File: src/rtl/serial_pkg.sv
// Shared definitions for the serial transmitter: FSM states, frame width and line levels.
package serial_pkg;
  typedef enum logic [2:0] {ST_IDLE, ST_START, ST_DATA, ST_PARITY, ST_STOP} state_e;
  localparam int   DATA_BITS  = 8;
  localparam logic LINE_IDLE  = 1'b1;
  localparam logic LINE_START = 1'b0;
  localparam logic LINE_STOP  = 1'b1;
endpackage

File: src/rtl/serial_fifo.sv
// Byte FIFO with wrapping pointers; the extra pointer bit separates full from empty.
module serial_fifo
  import serial_pkg::*;
#(
  parameter int FIFO_DEPTH = 4
) (
  input  logic                 sysclk,
  input  logic                 rst_n,
  input  logic                 push_i,
  input  logic [DATA_BITS-1:0] wdata_i,
  input  logic                 pop_i,
  output logic [DATA_BITS-1:0] rdata_o,
  output logic                 full_o,
  output logic                 empty_o
);
  localparam int AW = $clog2(FIFO_DEPTH);

  logic [AW:0]          wptr_q, rptr_q;
  logic [DATA_BITS-1:0] mem_q [FIFO_DEPTH];
  logic                 do_push, do_pop;

  assign empty_o = (wptr_q == rptr_q);
  assign full_o  = (wptr_q[AW] != rptr_q[AW]) && (wptr_q[AW-1:0] == rptr_q[AW-1:0]);
  // A push into a full FIFO is dropped even if a pop frees a slot this cycle.
  assign do_push = push_i && !full_o;
  assign do_pop  = pop_i && !empty_o;
  assign rdata_o = mem_q[rptr_q[AW-1:0]];

  always_ff @(posedge sysclk or negedge rst_n) begin
    if (!rst_n) begin
      wptr_q <= '0;
      rptr_q <= '0;
    end else begin
      if (do_push) wptr_q <= wptr_q + 1'b1;
      if (do_pop)  rptr_q <= rptr_q + 1'b1;
    end
  end

  always_ff @(posedge sysclk) begin
    if (do_push) mem_q[wptr_q[AW-1:0]] <= wdata_i;
  end
endmodule

File: src/rtl/serial_tx.sv
// Buffered UART transmitter, 8N1 by default; define SERIAL_TX_PARITY_EN for an even
// parity bit between data and stop (8E1).
module serial_tx
  import serial_pkg::*;
#(
  parameter int CLKS_PER_BIT = 10417,
  parameter int FIFO_DEPTH   = 4
) (
  input  logic                 sysclk,
  input  logic                 rst_n,
  input  logic [DATA_BITS-1:0] data,
  input  logic                 start,
  output logic                 tx,
  output logic                 busy,
  output logic                 full,
  output logic                 overflow
);
  state_e               state_q;
  logic [15:0]          cnt_q;
  logic [2:0]           idx_q;
  logic [DATA_BITS-1:0] shreg_q, head;
  logic                 tx_q, tx_d, ovf_q, empty, pop, bit_done;
`ifdef SERIAL_TX_PARITY_EN
  logic                 par_q;
`endif

  serial_fifo #(.FIFO_DEPTH(FIFO_DEPTH)) u_fifo (
    .sysclk  (sysclk),
    .rst_n   (rst_n),
    .push_i  (start),
    .wdata_i (data),
    .pop_i   (pop),
    .rdata_o (head),
    .full_o  (full),
    .empty_o (empty)
  );

  assign bit_done = (cnt_q == 16'(CLKS_PER_BIT - 1));
  assign pop      = !empty && ((state_q == ST_IDLE) || (state_q == ST_STOP && bit_done));

  // The line level is registered from the state, so tx trails the FSM by one cycle.
  always_comb begin
    tx_d = LINE_IDLE;
    case (state_q)
      ST_START:  tx_d = LINE_START;
      ST_DATA:   tx_d = shreg_q[0];
`ifdef SERIAL_TX_PARITY_EN
      ST_PARITY: tx_d = par_q;
`endif
      ST_STOP:   tx_d = LINE_STOP;
      default:   tx_d = LINE_IDLE;
    endcase
  end

  always_ff @(posedge sysclk or negedge rst_n) begin
    if (!rst_n) begin
      state_q <= ST_IDLE;
      cnt_q   <= '0;
      idx_q   <= '0;
      shreg_q <= '0;
      tx_q    <= LINE_IDLE;
`ifdef SERIAL_TX_PARITY_EN
      par_q   <= 1'b0;
`endif
    end else begin
      tx_q <= tx_d;
      if (state_q != ST_IDLE) cnt_q <= bit_done ? '0 : cnt_q + 1'b1;
      if (pop) begin
        shreg_q <= head;
`ifdef SERIAL_TX_PARITY_EN
        par_q   <= ^head;
`endif
      end
      case (state_q)
        ST_IDLE:  if (!empty) state_q <= ST_START;
        ST_START: if (bit_done) state_q <= ST_DATA;
        ST_DATA: if (bit_done) begin
          shreg_q <= shreg_q >> 1;
          idx_q   <= idx_q + 1'b1;
`ifdef SERIAL_TX_PARITY_EN
          if (idx_q == 3'(DATA_BITS - 1)) state_q <= ST_PARITY;
`else
          if (idx_q == 3'(DATA_BITS - 1)) state_q <= ST_STOP;
`endif
        end
        ST_PARITY: if (bit_done) state_q <= ST_STOP;
        // Back-to-back frames: a queued byte goes straight to START with no idle gap.
        ST_STOP:  if (bit_done) state_q <= empty ? ST_IDLE : ST_START;
        default:  state_q <= ST_IDLE;
      endcase
    end
  end

  always_ff @(posedge sysclk or negedge rst_n) begin
    if (!rst_n)            ovf_q <= 1'b0;
    else if (start && full) ovf_q <= 1'b1;
  end

  assign tx       = tx_q;
  assign busy     = (state_q != ST_IDLE) || !empty;
  assign overflow = ovf_q;
endmodule

File: config.mk
export PLATFORM = ihp-sg13g2
export DESIGN_NAME = serial_tx
export DESIGN_NICKNAME = d
export VERILOG_FILES = /design/src/rtl/serial_pkg.sv /design/src/rtl/serial_fifo.sv /design/src/rtl/serial_tx.sv
export SDC_FILE = /design/constraint.sdc
export NUM_CORES = 1
export LEC_CHECK = 0
export BUFFER_PORTS_ARGS = -buffer_cell sg13g2_buf_1
export CORE_AREA = 20 20 131 134
export CTS_BUF_LIST = sg13g2_buf_8
export CTS_CLUSTER_SIZE = 5
export DETAILED_ROUTE_END_ITERATION = 12
export DIE_AREA = 0 0 151 154
export PLACE_DENSITY = 0.71
export REMOVE_ABC_BUFFERS = 1
export SETUP_SLACK_MARGIN = 0.2
export SKIP_LAST_GASP = 1
export SLEW_MARGIN = 40
export SYNTH_ARGS = -nofsm -noshare
export SYNTH_HDL_FRONTEND = slang
export SYNTH_SLANG_ARGS = --single-unit
File: constraint.sdc
create_clock -name sysclk -period 1.25 [get_ports sysclk]
set_input_delay 0.375 -clock sysclk [delete_from_list [all_inputs] [get_ports sysclk]]
set_output_delay 0.375 -clock sysclk [all_outputs]
set_load 0.01 [all_outputs]
# Word-level counts from Yosys, hierarchy flattened
# Memory sizes are Yosys's and may differ from the RTL's.
# Cells that the tools add are included.
totals:
  n_memories: 1
  mem_bits_rw: 32
  word_cells: 57
  ff_bits: 38
op_classes:
  reduce_logical: 14
  add_sub_neg: 4
  n_mux: 15
  n_eq_ne: 15
memory_table:
  columns: ["name", "words", "word_bits", "read_ports", "rd_clocked_by_memory_dff", "wr", "line", "text"]
  rows:
  - ["u_fifo.mem_q", 4, 8, 1, 0, 1, "serial_fifo.sv:19", "logic [DATA_BITS-1:0] mem_q [FIFO_DEPTH];"]
op_table:
  columns: ["op", "n"]
  rows:
  - ["$mux W8", 3]
  - ["$mux W3", 6]
  - ["$add A16 B1 Y16 const B", 1]
  - ["$eq A16 B14 Y1 const B", 1]
  - ["$mux W16", 1]
  - ["$pmux W3 S5", 1]
  - ["$ne A2 B2 Y1 const B", 6]
  - ["$add A3 B1 Y3 const B", 3]
  - ["$eq A3 B2 Y1 const B", 2]
  - ["$eq A3 B3 Y1 const B", 2]
  - ["$logic_and A1 B1 Y1", 6]
  - ["$reduce_and A6 Y1", 1]
  - ["$eq A3 B1 Y1 const B", 1]
  - ["$eq A3 B3 Y1", 1]
  - ["$logic_not A3 Y1", 1]
  - ["$mux W1", 3]
  - ["$reduce_bool A3 Y1", 1]
  - ["$eq A2 B2 Y1", 1]
  - ["$logic_not A1 Y1", 2]
  - ["$logic_or A1 B1 Y1", 2]
  - ["$pmux W1 S2", 1]
  - ["$reduce_and A2 Y1", 1]
  - ["$ne A1 B1 Y1", 1]

# Logic depth before layout (Yosys ltp)
depth:
  ltp_word: 7
  mapped_depth: 7

# By module
# Synthesis repeated with hierarchy kept, for this count alone.
hier_totals:
  cells_unflattened: 309
  hier_area_um2: 6377.3
modules_own_cells:
  columns: ["mod", "area_per_inst_um2", "cells_per_inst", "n_inst"]
  rows:
  - ["serial_tx", 3207.6, 192, 1]
  - ["serial_fifo", 3169.8, 117, 1]

# Worst setup path after synthesis
# Ideal clock, no wire load.
synth_path:
  kind: "flip-flop to flip-flop"
  start: "register cnt_q[0]"
  end: "register shreg_q[2]"
  stages_incl_launch_ff: 7
  setup_ns: 0.128
  arrival_time_ns: 1.116
  setup_slack_ns: 0.005
  t_required_ns: 1.122
  path_buffers: 1
  path_cell_list: "dfrbpq_1 -> or2_1 -> or4_1 -> nor4_2 -> buf_8 -> a21oi_2 -> a22oi_1"
synth_between:
  elab_chain_len: 7
synth_rtl:
  columns: ["element", "line", "text"]
  rows:
  - ["from (decl)", "serial_tx.sv:19", "logic [15:0] cnt_q;"]
  - ["from (signal assigned)", "serial_tx.sv:67", "if (state_q != ST_IDLE) cnt_q <= bit_done ? '0 : cnt_q + 1'b1;"]
  - ["$eq A16 B14 Y1 *", "serial_tx.sv:38", "assign bit_done = (cnt_q == 16'(CLKS_PER_BIT - 1));"]
  - ["$logic_and A1 B1 Y1", "serial_tx.sv:39", "assign pop = !empty && ((state_q == ST_IDLE) || (state_q == ST_STOP && bit_done));"]
  - ["$logic_or A1 B1 Y1", "serial_tx.sv:39", null]
  - ["$logic_and A1 B1 Y1", "serial_tx.sv:39", null]
  - ["$mux W8", "serial_tx.sv:68", "if (pop) begin"]
  - ["$mux W8", "serial_tx.sv:77", "ST_DATA: if (bit_done) begin"]
  - ["$mux W8 *", "serial_tx.sv:74", "case (state_q)"]
  - ["to (signal assigned)", "serial_tx.sv:78", "shreg_q <= shreg_q >> 1;"]
  - ["to (decl)", "serial_tx.sv:21", "logic [DATA_BITS-1:0] shreg_q, head;"]
# Every way passes the cells marked *; elsewhere a longest branch is shown, timed or not.
# A chain may end at the register's enable or synchronous reset.

# Worst setup path in the final report
layout_path:
  start: "register cnt_q[14]"
  end: "register shreg_q[1]"
# The elaborated chain is that of the path after synthesis.

==> flow_summary.ini <==
[logic_synthesis]
synth_area_per_cell_um2 = 21.6
postSynthRegisterBits = 70
synth_seq_area_share_pct = 57.5
netlist_cell_types = 30
ys_warn_count = 1
syn_inst = 276
synth_area_um2 = 5960
postSynth.topFlopCell = sg13g2_dfrbpq_1

[clock_network]
clockRootBuffer = sg13g2_buf_8
clock_tree.htree_level_count = 4
cts_tree = built
clockBufferDepth = 2
cts.reportedPaths.clkPinSlew_ns = 0.03
clock_latency_ns = 0.22
cts-hold-fix-buffers = 0
clock_sinks = 70
cts_buffers = 17

[routing]
drt-initial-drc-count = 126
final_antenna_net_count = 0
routed-via-count = 2407
drt_first_pass_iters = 4
wl_mm = 9.83
post-route-drc-count = 0
post_drt_via_cell_ratio = 5.58
post_drt_wl_per_cell_um = 22.8

[setup_path]
critical_path.startpoint_type = register
worst-path-buf-inv = 2
worstPathArrival_ns = 1.38
r2r_end = shreg_q[1]
worstSetupPathType = reg2reg
critical_path.slowest_cell = sg13g2_or4_1
worst-path-max-fanout = 4
cpPeakStageDelay_ns = 0.27
path_delay_family = simple AND/OR/NAND/NOR gates
endpoint_type_of_the_worst_setup_path = register
cp.required_ns = 1.33
r2r_cells = 7
timing.critical_path.cells = or2_1, or4_1, nor4_2, buf_1, buf_2, a21oi_2, a22oi_1
r2r_setup_slk_ns = -0.04
rr_startpoint = cnt_q[14]

[timing]
fanout_violations = 1
max_slew.worst_pin.slew_ns = 0.221
fin_tns_setup_ns = -0.154
clock_skews_ns = 0.00335
final_worst_path_period_share_pct = 104
fin_crit_ns = 1.29
worst_slew_margin_rel_pct = 91.2
max_clock_freq_mhz = 772
finalMaxSlewViolations = 0
timing.final.setup_violations = 7
grt_setup_unrepaired = true
setup_slack_after_layout_ns = -0.0449
final-hold-violation-count = 0

[worst_hold_path]
min_path_cells = 1
holdCritStartpoint = idx_q[2]
hold_end = idx_q[2]
worst_hold_path_type = reg2reg

[power_and_ir_drop]
leakagePower_uw = 0.329
p_total_uw = 8550
worst_voltage_drop_across_the_vdd_grid_mv = 8.01
powerDensity_nw_per_um2 = 1100

[global_route]
global_route.overflow_total = 0
grt_pass1_vias = 2533
initial_antenna_violation_count = 0
pin_count_of_the_biggest_net_entering_global_routing = 17
groute.usage.overall_pct = 6.01
grt_pass1_wl_mm = 15.6

[status]
failed_checks = max-fanout violations, negative setup slack
status = finished, violations left

[floorplan]
fp.dieH_um = 154
initial_core_util_pct = 49.3
die_x_um = 151
io-pin-count = 15
die_area_um2 = 23300
core_area_um2 = 12100
n_tap_cell = 0
rows = 29

[placement]
place_area_um2 = 6560
place.port_buffers = 14
place.detailed.hpwl_mm = 6.33
dp_worst_setup_slack_ns = -0.0156
place.gp.congestion = 0.475

[finish]
finish.net_count = 434
area.growth.synth_to_final_pct = 30.0
antennaDiodeCount = 0
drive_above_1_share_pct = 22.0
finalInstanceArea_um2 = 7750

[flow_run]
max_cap_violations = 0
## flip-flops by register name, summed over array words and instances, names as in the netlist
name and cells:
u_fifo.mem_q 32, cnt_q 16, shreg_q 8, idx_q 3, state_q 3, u_fifo.rptr_q 3, u_fifo.wptr_q 3, overflow 1
tx 1
## metrics by stage
| stage | std cells | hold WS (ns) | utilization [%] |
|---|---|---|---|
| detailed placement | 354 | 0.273 | 54.2 |
| floorplan | 298 | 0.258 | - |
| global placement | 354 | 0.270 | 54.2 |
| global route | 431 | 0.297 | 64.0 |
| finish | 431 | 0.277 | 64.0 |
| CTS | 419 | 0.281 | 62.1 |
## cells in the mapped netlist, drive strengths merged, types with 8 or more instances
cell type,n,area (um2)
dfrbpq,70,3430
mux2,32,581
xnor2,21,305
inv,19,103
nand2,15,109
nor3,14,149
o21ai,13,118
a21oi,11,105
buf,9,85.3
or2,9,81.6
a22oi,8,86.8
mux4,8,305
## placed cells by master (no fill, tap or decap), drive strengths merged
cell type  netlist  final
mux2            32     32
nand4            6      6
nor4             4      4
xnor2           21     21
a22oi            8      8
a21oi           11     11
xor2             7      7
nand2           15     15
dfrbpq          70     70
a21o             1      1
and3             2      2
nand3            7      7
buf              9    123
or2              9      9
o21ai           13     13
mux4             8      8
and2             1      1
or4              2      2
tiehi            1     32
or3              1      1
nor3            14     14
nor2b            1      1
inv             19     29
nor2             7      7
nand2b           7      7
## routing by layer
layer   GRT usage, %  vias up  part of all wire (%)  routed length [um]
Metal2          15.5     1063                    58                5730
Metal1             -     1299                     -                   -
Metal3          9.01       45                    39                3870
Metal5             0        -                     0                   0
Metal4         0.214        0                   2.3                 222
## power by group
| part | total, uW | switching, uW | internal (uW) |
|---|---|---|---|
| logic | 2360 | 972 | 1390 |
| registers | 4560 | 309 | 4250 |
| clock network | 1640 | 627 | 1010 |
## worst register-to-register path, stage delays in order, from the launching register on
cell and delay [ns]:
sg13g2_dfrbpq_2 0.19, sg13g2_or2_1 0.14, sg13g2_or4_1 0.27, sg13g2_nor4_2 0.23
sg13g2_buf_1 0.13, sg13g2_buf_2 0.08, sg13g2_a21oi_2 0.03, sg13g2_a22oi_1 0.10
## worst max path at each step
stage / startpoint / endpoint / slack (ns) / cells after the start
after floorplan: u_fifo.rptr_q[0] / u_fifo.mem_q[3][0] / -0.32 / 4
after global placement: cnt_q[14] / shreg_q[6] / 0.05 / 6
after detailed placement: cnt_q[14] / shreg_q[3] / -0.02 / 6
after CTS: u_fifo.rptr_q[0] / busy / 0.006 / 4
after global routing: cnt_q[14] / shreg_q[1] / -0.12 / 7
final: cnt_q[14] / shreg_q[1] / -0.04 / 7
## timing repair
action / CTS / global route
setup buffers: 38 / 12
resized for setup: 51 / 24
pin swaps: 32 / 13
setup endpoints to repair: 61 / 66
## logic make-up after synthesis
logic type                Yosys count  synth area share [%]
xor gates and xnor gates           28                  6.82
muxes                              40                  14.9
other                               1                 0.122
AOI/OAI and AO/OA                  33                  5.41
DFF                                70                  57.5
buffers and inverters              28                  3.17
and+or+nand+nor                    76                  12.1
## area by class of cell
cell class | instances | area, um2
fill | 573 | 4350
sequential | 70 | 3450
multi-input combinational | 177 | 2490
timing repair buffer | 106 | 1030
clock buffer | 17 | 401
tie | 32 | 232
inverter | 19 | 105
clock inverter | 10 | 54.4
No activity file was read; power rests on OpenSTA's default activity.
